This run uses the ASAP7 PDK with modified .lib files. The gates' delay, capacitance and power values were changed, so the results differ from those of the original ASAP7. The other PDK files (.lef, .gds, wire RC) are unchanged.

==> config.mk <==
export PLATFORM = asap7
export DESIGN_NAME = play_timer_ctrl_flat
export DESIGN_NICKNAME = d
export VERILOG_FILES = /design/src/rtl/play_timer_ctrl_if.sv /design/src/rtl/play_timer_ctrl.sv /design/src/flat_wrapper.sv
export SDC_FILE = /design/constraint.sdc
export NUM_CORES = 1
export LEC_CHECK = 0
export BC_NLDM_LIB_FILES = /design/modified/asap7sc7p5t_AO_RVT_FF_nldm_211120.lib /design/modified/asap7sc7p5t_INVBUF_RVT_FF_nldm_220122.lib /design/modified/asap7sc7p5t_OA_RVT_FF_nldm_211120.lib /design/modified/asap7sc7p5t_SIMPLE_RVT_FF_nldm_211120.lib /design/modified/asap7sc7p5t_SEQ_RVT_FF_nldm_220123.lib
export CAP_MARGIN = 20
export CORE_MARGIN = 1
export CORE_UTILIZATION = 55
export CORNER = BC
export CTS_CLUSTER_DIAMETER = 5
export DETAILED_ROUTE_END_ITERATION = 8
export DONT_BUFFER_PORTS = 1
export HOLD_SLACK_MARGIN = 15.0
export PLACE_DENSITY = 0.77
export SLEW_MARGIN = 20
export SYNTH_ARGS = -nofsm -noshare
export SYNTH_HDL_FRONTEND = slang
export SYNTH_SLANG_ARGS = --single-unit
==> constraint.sdc <==
# times in ps, capacitances in fF
create_clock -name clk -period 493 [get_ports clk]
set_clock_uncertainty 5 [all_clocks]
set_input_delay 0 -clock clk [delete_from_list [all_inputs] [get_ports clk]]
set_output_delay 0 -clock clk [all_outputs]
set_load 2 [all_outputs]
==> src/rtl/play_timer_ctrl_if.sv <==
// Command/length inputs and MM:SS, state, tick and done outputs of play_timer_ctrl.
// seek_fwd is present only when TIMER_SEEK_EN is defined.
interface play_timer_ctrl_if;
  logic        start;
  logic        pause;
  logic        stop;
`ifdef TIMER_SEEK_EN
  logic        seek_fwd;
`endif
  logic [15:0] track_len;
  logic [1:0]  state;
  logic [3:0]  sec_l;
  logic [3:0]  sec_h;
  logic [3:0]  min_l;
  logic [3:0]  min_h;
  logic        tick;
  logic        done;

  modport master (
`ifdef TIMER_SEEK_EN
    output seek_fwd,
`endif
    output start, pause, stop, track_len,
    input  state, sec_l, sec_h, min_l, min_h, tick, done
  );

  modport slave (
`ifdef TIMER_SEEK_EN
    input  seek_fwd,
`endif
    input  start, pause, stop, track_len,
    output state, sec_l, sec_h, min_l, min_h, tick, done
  );
endinterface

==> src/rtl/play_timer_ctrl.sv <==
// MM:SS play timer: IDLE/PLAY/PAUSE/DONE with a TICK_DIV prescaler, registered outputs,
// no backpressure (commands are single-cycle pulses). TIMER_SEEK_EN adds a +10 s seek.
module play_timer_ctrl #(
  parameter int unsigned TICK_DIV = 100000000
) (
  input  logic            clk,
  input  logic            rst,
  play_timer_ctrl_if.slave tmr
);

  typedef enum logic [1:0] {
    S_IDLE  = 2'd0,
    S_PLAY  = 2'd1,
    S_PAUSE = 2'd2,
    S_DONE  = 2'd3
  } state_e;

  localparam int unsigned     PW        = (TICK_DIV > 1) ? $clog2(TICK_DIV) : 1;
  localparam logic [PW-1:0]   PRESC_MAX = PW'(TICK_DIV - 1);

  state_e        state_q, state_d;
  logic [15:0]   time_q, time_d;
  logic [15:0]   len_q, len_d;
  logic [PW-1:0] presc_q, presc_d;
  logic          tick_q, tick_d;
  logic          done_q, done_d;
  logic          stepped, seeked, len_ok;

  function automatic logic [7:0] inc_min(input logic [7:0] m);
    logic [3:0] mh, ml;
    {mh, ml} = m;
    if (ml != 4'd9) begin
      ml = ml + 4'd1;
    end else begin
      ml = 4'd0;
      mh = (mh == 4'd5) ? 4'd0 : mh + 4'd1;
    end
    return {mh, ml};
  endfunction

  function automatic logic [15:0] inc_sec(input logic [15:0] t);
    logic [3:0] sh, sl;
    logic [7:0] m;
    {m, sh, sl} = t;
    if (sl != 4'd9) begin
      sl = sl + 4'd1;
    end else begin
      sl = 4'd0;
      if (sh != 4'd5) begin
        sh = sh + 4'd1;
      end else begin
        sh = 4'd0;
        m  = inc_min(m);
      end
    end
    return {m, sh, sl};
  endfunction

  function automatic logic [15:0] add_10s(input logic [15:0] t);
    logic [3:0] sh, sl;
    logic [7:0] m;
    {m, sh, sl} = t;
    if (sh != 4'd5) begin
      sh = sh + 4'd1;
    end else begin
      sh = 4'd0;
      m  = inc_min(m);
    end
    return {m, sh, sl};
  endfunction

  // A length with any out-of-range digit can never equal a legal time, so it is unlimited.
  function automatic logic bcd_legal(input logic [15:0] t);
    return (t[15:12] <= 4'd5) && (t[11:8] <= 4'd9) && (t[7:4] <= 4'd5) && (t[3:0] <= 4'd9);
  endfunction

  assign len_ok = (len_q != 16'h0000) && bcd_legal(len_q);

  always_comb begin
    state_d = state_q;
    time_d  = time_q;
    len_d   = len_q;
    presc_d = presc_q;
    tick_d  = 1'b0;
    done_d  = 1'b0;
    stepped = 1'b0;
    seeked  = 1'b0;
    if (tmr.stop) begin
      state_d = S_IDLE;
      time_d  = 16'h0000;
      presc_d = '0;
    end else if (tmr.start) begin
      state_d = S_PLAY;
      time_d  = 16'h0000;
      presc_d = '0;
      len_d   = tmr.track_len;
    end else begin
      if (state_q == S_PLAY) begin
        if (tmr.pause) begin
          state_d = S_PAUSE;
        end else if (presc_q == PRESC_MAX) begin
          presc_d = '0;
          time_d  = inc_sec(time_q);
          tick_d  = 1'b1;
          stepped = 1'b1;
        end else begin
          presc_d = presc_q + PW'(1);
        end
      end else if (state_q == S_PAUSE && tmr.pause) begin
        state_d = S_PLAY;
      end
`ifdef TIMER_SEEK_EN
      if (tmr.seek_fwd && (state_q == S_PLAY || state_q == S_PAUSE)) begin
        time_d = add_10s(time_d);
        seeked = 1'b1;
      end
`endif
      // A seek may jump past the end, so it clamps; a plain tick only ever lands exactly on it.
      if (len_ok && ((stepped && time_d == len_q) || (seeked && time_d >= len_q))) begin
        time_d  = len_q;
        state_d = S_DONE;
        done_d  = 1'b1;
      end
    end
  end

  always_ff @(posedge clk or posedge rst) begin
    if (rst) begin
      state_q <= S_IDLE;
      time_q  <= 16'h0000;
      len_q   <= 16'h0000;
      presc_q <= '0;
      tick_q  <= 1'b0;
      done_q  <= 1'b0;
    end else begin
      state_q <= state_d;
      time_q  <= time_d;
      len_q   <= len_d;
      presc_q <= presc_d;
      tick_q  <= tick_d;
      done_q  <= done_d;
    end
  end

  assign tmr.state = state_q;
  assign tmr.min_h = time_q[15:12];
  assign tmr.min_l = time_q[11:8];
  assign tmr.sec_h = time_q[7:4];
  assign tmr.sec_l = time_q[3:0];
  assign tmr.tick  = tick_q;
  assign tmr.done  = done_q;

endmodule

==> src/flat_wrapper.sv <==
// flat-port wrapper written by rule: the top's interface ports become plain ports
module play_timer_ctrl_flat 
#(
  parameter int unsigned TICK_DIV = 100000000
)
  (clk, rst, tmr_start, tmr_pause, tmr_stop, tmr_track_len, tmr_state, tmr_sec_l, tmr_sec_h, tmr_min_l, tmr_min_h, tmr_tick, tmr_done);
  play_timer_ctrl_if tmr_i ();
  input  logic clk;
  input  logic rst;
  input wire logic [$bits(tmr_i.start)-1:0] tmr_start;
  input wire logic [$bits(tmr_i.pause)-1:0] tmr_pause;
  input wire logic [$bits(tmr_i.stop)-1:0] tmr_stop;
  input wire logic [$bits(tmr_i.track_len)-1:0] tmr_track_len;
  output wire logic [$bits(tmr_i.state)-1:0] tmr_state;
  output wire logic [$bits(tmr_i.sec_l)-1:0] tmr_sec_l;
  output wire logic [$bits(tmr_i.sec_h)-1:0] tmr_sec_h;
  output wire logic [$bits(tmr_i.min_l)-1:0] tmr_min_l;
  output wire logic [$bits(tmr_i.min_h)-1:0] tmr_min_h;
  output wire logic [$bits(tmr_i.tick)-1:0] tmr_tick;
  output wire logic [$bits(tmr_i.done)-1:0] tmr_done;
  assign tmr_i.start = tmr_start;
  assign tmr_i.pause = tmr_pause;
  assign tmr_i.stop = tmr_stop;
  assign tmr_i.track_len = tmr_track_len;
  assign tmr_state = tmr_i.state;
  assign tmr_sec_l = tmr_i.sec_l;
  assign tmr_sec_h = tmr_i.sec_h;
  assign tmr_min_l = tmr_i.min_l;
  assign tmr_min_h = tmr_i.min_h;
  assign tmr_tick = tmr_i.tick;
  assign tmr_done = tmr_i.done;
  play_timer_ctrl #(.TICK_DIV(TICK_DIV)) u_core (.clk(clk), .rst(rst), .tmr(tmr_i));
endmodule
==> asap7_excerpts/config.mk <==
# Excerpt of asap7/config.mk
# A value set with ?= is a default, which the design's own settings replace.
export DONT_USE_CELLS          = *x1p*_ASAP7* *xp*_ASAP7*
export DONT_USE_CELLS          += SDF* ICG*
export IO_PLACER_H             ?= M4
export IO_PLACER_V             ?= M5
export PLACE_DENSITY ?= 0.60
export MIN_ROUTING_LAYER       ?= M2
export MIN_CLK_ROUTING_LAYER   ?= M4
export MAX_ROUTING_LAYER       ?= M7
==> asap7_excerpts/tech.lef <==
# Excerpt of asap7/lef/asap7_tech_1x_201209.lef
LAYER M1
  TYPE ROUTING ;
  DIRECTION VERTICAL ;
  PITCH 0.036 ;
  WIDTH 0.018 ;
END M1
LAYER M2
  TYPE ROUTING ;
  DIRECTION HORIZONTAL ;
  WIDTH 0.018 ;
  PITCH 0.045 0.036 ;
END M2
LAYER M3
  TYPE ROUTING ;
  DIRECTION VERTICAL ;
  PITCH 0.036 ;
  WIDTH 0.018 ;
END M3
LAYER M4
  TYPE ROUTING ;
  DIRECTION HORIZONTAL ;
  PITCH 0.048 ;
  WIDTH 0.024 ;
END M4
LAYER M5
  TYPE ROUTING ;
  DIRECTION VERTICAL ;
  PITCH 0.048 ;
  WIDTH 0.024 ;
END M5
LAYER M6
  TYPE ROUTING ;
  DIRECTION HORIZONTAL ;
  PITCH 0.064 ;
  WIDTH 0.032 ;
END M6
LAYER M7
  TYPE ROUTING ;
  DIRECTION VERTICAL ;
  PITCH 0.064 ;
  WIDTH 0.032 ;
  TYPE ROUTING ;
  DIRECTION VERTICAL ;
END M7
# Excerpt of asap7/lef/asap7sc7p5t_28_R_1x_220121a.lef
SITE asap7sc7p5t
  CLASS CORE ;
  SIZE 0.054 BY 0.270 ;
END asap7sc7p5t
==> asap7_excerpts/setRC.tcl <==
# Excerpt of asap7/setRC.tcl
# kohm/um and fF/um, for estimates until the routed wires are extracted.
set_layer_rc -layer M2 -resistance 4.62311E-02 -capacitance 1.84542E-01
set_layer_rc -layer M3 -resistance 3.63251E-02 -capacitance 1.53955E-01
set_layer_rc -layer M4 -resistance 2.03083E-02 -capacitance 1.89434E-01
set_layer_rc -layer M5 -resistance 1.93005E-02 -capacitance 1.71593E-01
set_layer_rc -layer M6 -resistance 1.18619E-02 -capacitance 1.76146E-01
set_layer_rc -layer M7 -resistance 1.25311E-02 -capacitance 1.47030E-01
set_wire_rc -signal -resistance 3.23151E-02 -capacitance 1.73323E-01
set_wire_rc -clock -resistance 5.13971E-02 -capacitance 1.44549E-01
==> asap7_excerpts/modified/cells.lib <==
/* modified .lib (not the original values) */
/* Excerpt of the modified library that the flow read. Cells: for some kinds of gate, the type with
   the most total area after synthesis. Some cells of the worst setup path after layout are
   included. Some of that path's arcs have their delay table, with only the index points near the
   path's slews and loads. Further tables are examples, with their first few index points only. All
   files have the units and conditions of the first. Everything else is left out. */
/* /design/modified/asap7sc7p5t_AO_RVT_FF_nldm_211120.lib (modified) */
library (asap7sc7p5t_AO_RVT_FF_nldm_211120) {
  delay_model : table_lookup;
  capacitive_load_unit (1,ff);
  leakage_power_unit : "1pW";
  time_unit : "1ps";
  voltage_unit : "1V";
  nom_voltage : 0.77;
  lu_table_template (delay_template_7x7_x1) {
    variable_1 : input_net_transition;
    variable_2 : total_output_net_capacitance;
  }
  cell (AO21x1_ASAP7_75t_R) {
    area : 0.08748;
    leakage_power () {
      value : 108.26;
    }
    pin (Y) {
      direction : output;
      function : "(A1 * A2) + (B)";
      timing () {
        related_pin : "A1";
        timing_sense : positive_unate;
        timing_type : combinational;
        cell_rise (delay_template_7x7_x1) {
          index_1 ("5, 10");
          index_2 ("0.72, 1.44");
          values ( \
            "11.8133, 13.9926", \
            "12.6544, 14.8373" \
          );
        }
      }
    }
    pin (A1) {
      direction : input;
      capacitance : 0.706809;
      rise_capacitance : 0.706809;
      fall_capacitance : 0.697221;
    }
    pin (A2) {
      direction : input;
      capacitance : 0.722957;
      rise_capacitance : 0.722957;
      fall_capacitance : 0.722761;
    }
    pin (B) {
      direction : input;
      capacitance : 0.723288;
      rise_capacitance : 0.714573;
      fall_capacitance : 0.723288;
    }
  }
}
/* /design/modified/asap7sc7p5t_INVBUF_RVT_FF_nldm_220122.lib (modified) */
library (asap7sc7p5t_INVBUF_RVT_FF_nldm_211120) {
  lu_table_template (delay_template_7x7_x1) {
    variable_1 : input_net_transition;
    variable_2 : total_output_net_capacitance;
  }
  cell (BUFx2_ASAP7_75t_R) {
    area : 0.0729;
    leakage_power () {
      value : 100.895;
    }
    pin (Y) {
      direction : output;
      function : "A";
    }
    pin (A) {
      direction : input;
      capacitance : 0.588583;
      rise_capacitance : 0.588583;
      fall_capacitance : 0.58824;
    }
  }
  cell (BUFx3_ASAP7_75t_R) {
    area : 0.08748;
    pin (Y) {
      direction : output;
      function : "A";
      timing () {
        related_pin : "A";
        timing_sense : positive_unate;
        timing_type : combinational;
        cell_fall (delay_template_7x7_x1) {
          index_1 ("20, 40, 80");
          index_2 ("23.04, 46.08");
          values ( \
            "32.9855, 49.7984", \
            "37.6577, 54.4794", \
            "44.1923, 61.0526" \
          );
        }
      }
    }
    pin (A) {
      direction : input;
      capacitance : 0.707383;
      rise_capacitance : 0.707233;
      fall_capacitance : 0.707383;
    }
  }
  cell (INVx1_ASAP7_75t_R) {
    area : 0.04374;
    leakage_power () {
      value : 43.7057;
    }
    pin (Y) {
      direction : output;
      function : "!A";
      timing () {
        related_pin : "A";
        timing_sense : negative_unate;
        timing_type : combinational;
        cell_rise (delay_template_7x7_x1) {
          index_1 ("5, 10, 20");
          index_2 ("0.72, 1.44, 2.88");
          values ( \
            "4.27289, 5.8976, 9.07904", \
            "5.48885, 7.2811, 10.4482", \
            "7.20966, 9.59032, 13.3417" \
          );
        }
      }
    }
    pin (A) {
      direction : input;
      capacitance : 0.758925;
      rise_capacitance : 0.758883;
      fall_capacitance : 0.758925;
    }
  }
}
/* /design/modified/asap7sc7p5t_OA_RVT_FF_nldm_211120.lib (modified) */
library (asap7sc7p5t_OA_RVT_FF_nldm_211120) {
  lu_table_template (delay_template_7x7_x1) {
    variable_1 : input_net_transition;
    variable_2 : total_output_net_capacitance;
  }
  power_lut_template (power_template_7x7_x1) {
    variable_1 : input_transition_time;
    variable_2 : total_output_net_capacitance;
  }
  cell (OA21x2_ASAP7_75t_R) {
    area : 0.10206;
    leakage_power () {
      value : 106.554;
    }
    pin (Y) {
      direction : output;
      function : "(A1 * B) + (A2 * B)";
      timing () {
        related_pin : "A1";
        timing_sense : positive_unate;
        timing_type : combinational;
        cell_rise (delay_template_7x7_x1) {
          index_1 ("5, 10");
          index_2 ("1.44, 2.88, 5.76");
          values ( \
            "16.7269, 19.4333, 24.0691", \
            "18.2899, 20.9969, 25.6291" \
          );
        }
      }
      internal_power () {
        related_pin : "B";
        when : "(!A1 * A2)";
        rise_power (power_template_7x7_x1) {
          index_1 ("5, 10, 20");
          index_2 ("1.44, 2.88, 5.76");
          values ( \
            "0.289641, 0.303045, 0.317982", \
            "0.281771, 0.294285, 0.310015", \
            "0.275426, 0.284381, 0.289898" \
          );
        }
      }
    }
    pin (A1) {
      direction : input;
      capacitance : 0.686376;
      rise_capacitance : 0.677233;
      fall_capacitance : 0.686376;
    }
    pin (A2) {
      direction : input;
      capacitance : 0.719824;
      rise_capacitance : 0.719824;
      fall_capacitance : 0.719747;
    }
    pin (B) {
      direction : input;
      capacitance : 0.706316;
      rise_capacitance : 0.706316;
      fall_capacitance : 0.69847;
    }
  }
}
/* /design/modified/asap7sc7p5t_SIMPLE_RVT_FF_nldm_211120.lib (modified) */
library (asap7sc7p5t_SIMPLE_RVT_FF_nldm_250407) {
  lu_table_template (delay_template_7x7) {
    variable_1 : input_net_transition;
    variable_2 : total_output_net_capacitance;
  }
  power_lut_template (power_template_7x7) {
    variable_1 : input_transition_time;
    variable_2 : total_output_net_capacitance;
  }
  cell (AND2x2_ASAP7_75t_R) {
    area : 0.08748;
    cell_leakage_power : 79.5089;
    leakage_power () {
      value : 79.5089;
    }
    pin (Y) {
      direction : output;
      function : "(A * B)";
      internal_power () {
        related_pin : "B";
        rise_power (power_template_7x7) {
          index_1 ("5, 10");
          index_2 ("1.44, 2.88, 5.76");
          values ( \
            "0.710293, 0.734012, 0.756842", \
            "0.699553, 0.720286, 0.745426" \
          );
        }
      }
    }
    pin (A) {
      direction : input;
      capacitance : 0.689943;
      rise_capacitance : 0.689943;
      fall_capacitance : 0.676168;
    }
    pin (B) {
      direction : input;
      capacitance : 0.703953;
      rise_capacitance : 0.70289;
      fall_capacitance : 0.703953;
    }
  }
  cell (AND5x1_ASAP7_75t_R) {
    area : 0.11664;
    pin (Y) {
      direction : output;
      function : "(A * B * C * D * E)";
      timing () {
        related_pin : "A";
        timing_sense : positive_unate;
        timing_type : combinational;
        cell_rise (delay_template_7x7) {
          index_1 ("10, 20");
          index_2 ("5.76, 11.52");
          values ( \
            "40.6377, 56.8779", \
            "43.2087, 59.4647" \
          );
        }
      }
    }
    pin (A) {
      direction : input;
      capacitance : 0.690253;
      rise_capacitance : 0.687975;
      fall_capacitance : 0.690253;
    }
    pin (B) {
      direction : input;
      capacitance : 0.635668;
      rise_capacitance : 0.635668;
      fall_capacitance : 0.623308;
    }
    pin (C) {
      direction : input;
      capacitance : 0.633944;
      rise_capacitance : 0.633944;
      fall_capacitance : 0.620482;
    }
    pin (D) {
      direction : input;
      capacitance : 0.633551;
      rise_capacitance : 0.633551;
      fall_capacitance : 0.619351;
    }
    pin (E) {
      direction : input;
      capacitance : 0.683694;
      rise_capacitance : 0.683694;
      fall_capacitance : 0.668434;
    }
  }
  cell (NAND2x1_ASAP7_75t_R) {
    area : 0.08748;
    cell_leakage_power : 88.3576;
    leakage_power () {
      value : 88.3576;
    }
    pin (Y) {
      direction : output;
      function : "(!A) + (!B)";
    }
    pin (A) {
      direction : input;
      capacitance : 0.895553;
      rise_capacitance : 0.895553;
      fall_capacitance : 0.867607;
    }
    pin (B) {
      direction : input;
      capacitance : 0.896856;
      rise_capacitance : 0.89552;
      fall_capacitance : 0.896856;
    }
  }
  cell (NAND3x1_ASAP7_75t_R) {
    area : 0.16038;
    pin (Y) {
      direction : output;
      function : "(!A) + (!B) + (!C)";
      timing () {
        related_pin : "B";
        timing_sense : negative_unate;
        timing_type : combinational;
        cell_rise (delay_template_7x7) {
          index_1 ("10, 20, 40");
          index_2 ("0.72, 1.44");
          values ( \
            "16.3778, 19.4724", \
            "21.0381, 24.4689", \
            "27.9738, 32.3797" \
          );
        }
      }
    }
    pin (A) {
      direction : input;
      capacitance : 1.17916;
      rise_capacitance : 1.1755;
      fall_capacitance : 1.17916;
    }
    pin (B) {
      direction : input;
      capacitance : 1.14703;
      rise_capacitance : 1.14703;
      fall_capacitance : 1.10978;
    }
    pin (C) {
      direction : input;
      capacitance : 1.10673;
      rise_capacitance : 1.10673;
      fall_capacitance : 1.06548;
    }
  }
  cell (NOR2x1_ASAP7_75t_R) {
    area : 0.08748;
    cell_leakage_power : 39.9094;
    leakage_power () {
      value : 39.9094;
    }
    pin (Y) {
      direction : output;
      function : "(!A * !B)";
      timing () {
        related_pin : "A";
        timing_sense : negative_unate;
        timing_type : combinational;
        cell_rise (delay_template_7x7) {
          index_1 ("5, 10, 20");
          index_2 ("0.72, 1.44, 2.88");
          values ( \
            "6.17799, 7.89804, 11.2622", \
            "7.28769, 9.06264, 12.4437", \
            "8.71734, 10.8336, 14.5904" \
          );
        }
      }
    }
    pin (A) {
      direction : input;
      capacitance : 1.29643;
      rise_capacitance : 1.25277;
      fall_capacitance : 1.29643;
    }
    pin (B) {
      direction : input;
      capacitance : 1.31399;
      rise_capacitance : 1.31399;
      fall_capacitance : 1.31165;
    }
  }
  cell (OR3x1_ASAP7_75t_R) {
    area : 0.08748;
    cell_leakage_power : 91.7364;
    leakage_power () {
      value : 91.7364;
    }
    pin (Y) {
      direction : output;
      function : "(A) + (B) + (C)";
    }
    pin (A) {
      direction : input;
      capacitance : 0.705991;
      rise_capacitance : 0.705991;
      fall_capacitance : 0.704664;
    }
    pin (B) {
      direction : input;
      capacitance : 0.662242;
      rise_capacitance : 0.649577;
      fall_capacitance : 0.662242;
    }
    pin (C) {
      direction : input;
      capacitance : 0.697969;
      rise_capacitance : 0.683816;
      fall_capacitance : 0.697969;
    }
  }
  cell (OR5x1_ASAP7_75t_R) {
    area : 0.11664;
    pin (Y) {
      direction : output;
      function : "(A) + (B) + (C) + (D) + (E)";
      timing () {
        related_pin : "B";
        timing_sense : positive_unate;
        timing_type : combinational;
        cell_fall (delay_template_7x7) {
          index_1 ("10, 20, 40");
          index_2 ("1.44, 2.88, 5.76, 11.52");
          values ( \
            "47.3011, 54.9806, 67.6347, 89.5862", \
            "50.3897, 58.048, 70.7288, 92.6878", \
            "56.4935, 64.2141, 76.9327, 98.9555" \
          );
        }
      }
    }
    pin (A) {
      direction : input;
      capacitance : 0.612727;
      rise_capacitance : 0.612727;
      fall_capacitance : 0.610671;
    }
    pin (B) {
      direction : input;
      capacitance : 0.564276;
      rise_capacitance : 0.551971;
      fall_capacitance : 0.564276;
    }
    pin (C) {
      direction : input;
      capacitance : 0.562112;
      rise_capacitance : 0.549209;
      fall_capacitance : 0.562112;
    }
    pin (D) {
      direction : input;
      capacitance : 0.56255;
      rise_capacitance : 0.548645;
      fall_capacitance : 0.56255;
    }
    pin (E) {
      direction : input;
      capacitance : 0.606581;
      rise_capacitance : 0.59179;
      fall_capacitance : 0.606581;
    }
  }
  cell (TIEHIx1_ASAP7_75t_R) {
    area : 0.04374;
    cell_leakage_power : 0.830252;
    leakage_power () {
      value : 0.830252;
    }
    pin (H) {
      direction : output;
      function : "1";
    }
  }
  cell (XNOR2x2_ASAP7_75t_R) {
    area : 0.16038;
    cell_leakage_power : 125.036;
    leakage_power () {
      value : 125.036;
    }
    pin (Y) {
      direction : output;
      function : "(A * B) + (!A * !B)";
      timing () {
        related_pin : "A";
        timing_sense : non_unate;
        timing_type : combinational;
        cell_rise (delay_template_7x7) {
          index_1 ("5, 10");
          index_2 ("1.44, 2.88, 5.76");
          values ( \
            "28.6147, 31.7437, 37.3614", \
            "30.2092, 33.3456, 38.9577" \
          );
        }
      }
    }
    pin (A) {
      direction : input;
      capacitance : 1.2554;
      rise_capacitance : 1.24796;
      fall_capacitance : 1.2554;
    }
    pin (B) {
      direction : input;
      capacitance : 1.17663;
      rise_capacitance : 1.17663;
      fall_capacitance : 1.06513;
    }
  }
}
/* /design/modified/asap7sc7p5t_SEQ_RVT_FF_nldm_220123.lib (modified) */
library (asap7sc7p5t_SEQ_RVT_FF_nldm_220123) {
  lu_table_template (delay_template_7x7) {
    variable_1 : input_net_transition;
    variable_2 : total_output_net_capacitance;
  }
  power_lut_template (passive_power_template_7x1) {
    variable_1 : input_transition_time;
  }
  cell (DFFASRHQNx1_ASAP7_75t_R) {
    area : 0.37908;
    leakage_power () {
      value : 186.858;
    }
    pin (QN) {
      direction : output;
      function : "IQN";
      timing () {
        related_pin : "CLK";
        timing_sense : non_unate;
        timing_type : rising_edge;
        cell_fall (delay_template_7x7) {
          index_1 ("10, 20");
          index_2 ("5.76, 11.52");
          values ( \
            "55.0287, 69.7871", \
            "57.6935, 72.4494" \
          );
        }
      }
    }
    pin (CLK) {
      direction : input;
      capacitance : 0.598751;
      rise_capacitance : 0.598751;
      fall_capacitance : 0.59852;
      internal_power () {
        when : "(!D * !RESETN * !SETN * !QN)";
        rise_power (passive_power_template_7x1) {
          index_1 ("5, 10");
          values ( \
            "0.38133, 0.375812" \
          );
        }
      }
    }
    pin (D) {
      direction : input;
      capacitance : 0.741881;
      rise_capacitance : 0.741881;
      fall_capacitance : 0.738408;
    }
    pin (RESETN) {
      direction : input;
      capacitance : 0.955462;
      rise_capacitance : 0.955462;
      fall_capacitance : 0.952361;
    }
    pin (SETN) {
      direction : input;
      capacitance : 1.38571;
      rise_capacitance : 1.38291;
      fall_capacitance : 1.38571;
    }
    ff (IQN,IQNN) {
      clear : "!SETN";
      clocked_on : "CLK";
      next_state : "!D";
      preset : "!RESETN";
    }
  }
}
The following results are with the modified .lib, not the original.
## Cells and area after synthesis, for the excerpt's cell types

Instances and area:

| cell | number | area of all instances (sq um) |
|---|---|---|
| DFFASRHQNx1 | 63 | 23.882 |
| OA21x2 | 32 | 3.266 |
| AND2x2 | 36 | 3.149 |
| AO21x1 | 34 | 2.974 |
| OR3x1 | 34 | 2.974 |
| NAND2x1 | 33 | 2.887 |
| XNOR2x2 | 14 | 2.245 |
| BUFx2 | 28 | 2.041 |
| INVx1 | 43 | 1.881 |
| NOR2x1 | 16 | 1.400 |
| AND5x1 | 9 | 1.050 |
| OR5x1 | 6 | 0.700 |
| NAND3x1 | 3 | 0.481 |
| BUFx3 | 2 | 0.175 |
| TIEHIx1 | 1 | 0.044 |
| other types (21) | 130 | 14.813 |
| total | 484 | 63.962 |

## Worst setup path after layout, arc by arc

Loads are pin plus wire capacitance. Wire resistance can move a delay away from a plain table lookup.

- Kind: register to register
- Clock arrival at the launching flip-flop: 43.5 ps

Arc by arc:

| cell | timing arc | transitions | input wire delay (ps) | input transition (ps) | load (fF) | cell delay (ps) | output arrival (ps) |
|---|---|---|---|---|---|---|---|
| DFFASRHQNx1 | CLK to QN | rise to fall | 0.0 | 15.9 | 5.76 | 56.5 | 100.0 |
| OR4x1 | A to Y | fall to fall | 0.3 | 39.4 | 4.73 | 63.7 | 163.9 |
| OR5x1 | E to Y | fall to fall | 0.9 | 47.6 | 0.64 | 54.2 | 219.1 |
| OR5x1 | B to Y | fall to fall | 0.0 | 16.6 | 5.59 | 68.3 | 287.4 |
| BUFx3 | A to Y | fall to fall | 0.8 | 55.6 | 25.12 | 36.8 | 325.1 |
| OR3x1 | B to Y | fall to fall | 9.3 | 55.1 | 3.64 | 55.3 | 389.6 |
| NAND3x1 | B to Y | fall to rise | 0.3 | 36.1 | 0.80 | 27.1 | 417.0 |
| AND3x1 | B to Y | rise to rise | 0.1 | 26.9 | 0.82 | 21.3 | 438.3 |
| AND5x1 | A to Y | rise to rise | 0.1 | 10.1 | 1.02 | 27.3 | 465.7 |
| AND4x1 | B to Y | rise to rise | 0.1 | 14.1 | 1.04 | 23.8 | 489.5 |

- Data arrival time: 489.7 ps
- Required time: 519.3 ps
- Slack: 29.6 ps

The following results are with the modified .lib, not the original.
==> metrics.txt <==
status complete, no violations; IO buf count 0; core area 113 um^2; required time of the worst setup path 519 ps; Yosys cell types 36; placed instance area 67.0 um^2; ys async rst share 100%; antenna diode count 0; Total GRT Usage 11.7%; Final Max Slew Viols 0; post-DR wirelength/cell 2.11 um; final wirelength 1.56 mm; Mapped Avg Cell Area 0.132 um^2; Clock power frac 37.0%; Final period util 94.0%; final RePlAce weighted congestion 0.586; synthesized area 64.0 um^2; Overflow after GRT 0; RSZ-0062 raised after global routing false; Worst-Margin Slew 182 ps; fin crit period 463 ps; Area growth syn-to-layout 22.2%; Ports 41; Die X 12.8 um; leak pwr 42.2 nW; top cells by area, synth DFFASRHQNx1, OA21x2, AND2x2, AO21x1, OR3x1; clk sink count 63; row cnt 39; # nets final 676; grt M4 use 3.50%; critical path fanouts, max 26; Commonest cells post-synth DFFASRHQNx1, INVx1, AND2x2; Final TNS setup 0 ps; Synth Register Bits 63; first-pass GRT wire length 2.46 mm; FMAX 2.16 GHz; Pre-antenna DRT Iters 4; CP startpoint kind flop; cts bufs inserted 9; number of global-route vias before repair 4927; post-CTS setup buffer count 0; final hold slack 18.5 ps; # H-tree levels 3; clock-pin transition on the worst setup and hold timing paths 18 ps; combinational share of power 27.6%; Main synth FF type DFFASRHQNx1; Internal 0.302 mW; Switching Share 32.9%; DIE AREA 163 um^2; final hold vios 0; M3 Use GR 24.0%; Initial Util 56.5%; hold crit path type in -> async; DRT iter0 DRCs 155; Worst EP arrival 490 ps; register area share after synthesis 37.3%; Worst Setup End Kind flop; power density over the cells 5750 nW/um^2; Clock Tree Root BUFx4; via count 5405; GRT Max-Usage Layer M2; non-filler cells, final 738; DRC 0; Placed Instances 597; ratio of cells with drive above 1 in the final layout 40.2%; Design Area, Final 78.1 um^2; Slew HR 43.1%; Max-Cap Viols 0; Yosys top cell area share 37.3%; Clock Latency Late Sink 45 ps; M2 Usage GRT 26.6%; Yosys top cell by area DFFASRHQNx1; Max IR drop VDD 0.00328 V; switching power 0.148 mW; Final ANT Viol Nets 0; largest net degree at the start of global routing 64; Vert. Die Dim 12.8 um; Clock Tree Buf Depth 2; synth warn 1; # setup viols final 0; Vias/cell 7.32; hpwl dp 992 um; top-count cell post-synth DFFASRHQNx1; CTS tree built; CP Class reg -> reg; Flop pwr share 35.4%; Cells after Synth 484
[final cells by class]
| type | instances | area, um^2 |
|---|---|---|
| multi-input cells | 347 | 35.9 |
| flip-flops and latches | 63 | 23.9 |
| repair buffers | 128 | 9.87 |
| well taps | 78 | 2.27 |
| clock inverters | 5 | 0.379 |
| fillers | 577 | 35.0 |
| inverters | 43 | 1.90 |
| clock buffers | 11 | 1.15 |
| tie cells | 63 | 2.76 |
[per-layer routing]
metal / vias up / routed length, um
M4: 50 / 211
M1: 1992 / -
M7: - / 0
M2: 2924 / 522
M5: 0 / 43
M6: 0 / 0
M3: 439 / 780
[through the flow]
stage / power (mW) / worst slack, ps / utilization, %
6_report: 0.450 / 29.6 / 69.1
5_1_grt: 0.460 / 26.1 / 69.1
4_1_cts: 0.441 / 43.4 / 68.2
3_5_place_dp: 0.236 / 46.3 / 59.2
3_3_place_gp: 0.236 / 54.7 / 59.2
2_1_floorplan: 0.231 / 71.1 / -
[timing repair]
action	in CTS	in global routing
hold buffers	118	5
hold endpoints to repair	105	34
gates resized for setup	0	0
[sequential cells by signal (all words and copies together) (netlist names)]
| name | count |
|---|---|
| u_core.time_q | 16 |
| u_core.tmr.tick | 1 |
| u_core.len_q | 16 |
| u_core.tmr.state | 2 |
| u_core.tmr.done | 1 |
| u_core.presc_q | 27 |
[logic make-up after synthesis]
group | after synthesis | share of synthesized area [%]
and+or+nand+nor | 216 | 31.7
AOI/OAI and AO/OA | 105 | 17.9
buffers and inverters | 73 | 6.41
DFF | 63 | 37.3
xor gates and xnor gates | 26 | 6.54
other | 1 | 0.0684
[power by group through the flow]
| stage | sequential [mW] | combinational, mW | clock [mW] |
|---|---|---|---|
| after floorplan | 0.160 | 0.0716 | 0 |
| after global placement | 0.163 | 0.0733 | 0 |
| after detailed placement | 0.163 | 0.0737 | 0 |
| after CTS | 0.159 | 0.116 | 0.166 |
| after global routing | 0.159 | 0.128 | 0.173 |
| final | 0.159 | 0.124 | 0.166 |
[cells in the final DEF, fill, tap and decap left out, drive strengths merged, types with 2 or more instances in the layout]
master,count
BUF,139
DFFASRHQN,63
TIEHI,63
INV,48
AND2,36
OR3,34
AO21,34
NAND2,33
OA21,32
AND3,26
OR4,24
AND4,21
NOR2,16
XNOR2,15
OA211,14
OAI21,12
XOR2,11
AND5,9
OR2,7
OR5,6
NAND3,3
AOI22,2
AO31,2
[final timing paths]
kind                                            endpoint  cells past startpoint  slack [ps]                      startpoint
hold reg to reg            u_core.presc_q[1]$_DFFE_PP0P_                      2          48   u_core.presc_q[1]$_DFFE_PP0P_
hold / removal               u_core.len_q[5]$_DFFE_PP0P_                      8          19                             rst
setup reg to reg               u_core.tmr.done$_DFF_PP0_                      9          30  u_core.presc_q[13]$_DFFE_PP0P_
setup / recovery               u_core.tmr.done$_DFF_PP0_                      9          30  u_core.presc_q[13]$_DFFE_PP0P_
max in group asynchronous     u_core.time_q[8]$_DFF_PP0_                      9         413                             rst
min in group clk             u_core.len_q[5]$_DFFE_PP0P_                      7          21                tmr_track_len[5]
[critical path: stages, from the launching register on]
cell and delay [ps]:
DFFASRHQNx1 56, OR4x1 64, OR5x1 54, OR5x1 68, BUFx3 37, OR3x1 55, NAND3x1 27, AND3x1 21
AND5x1 27, AND4x1 24
No activity file was read; power rests on OpenSTA's default activity.
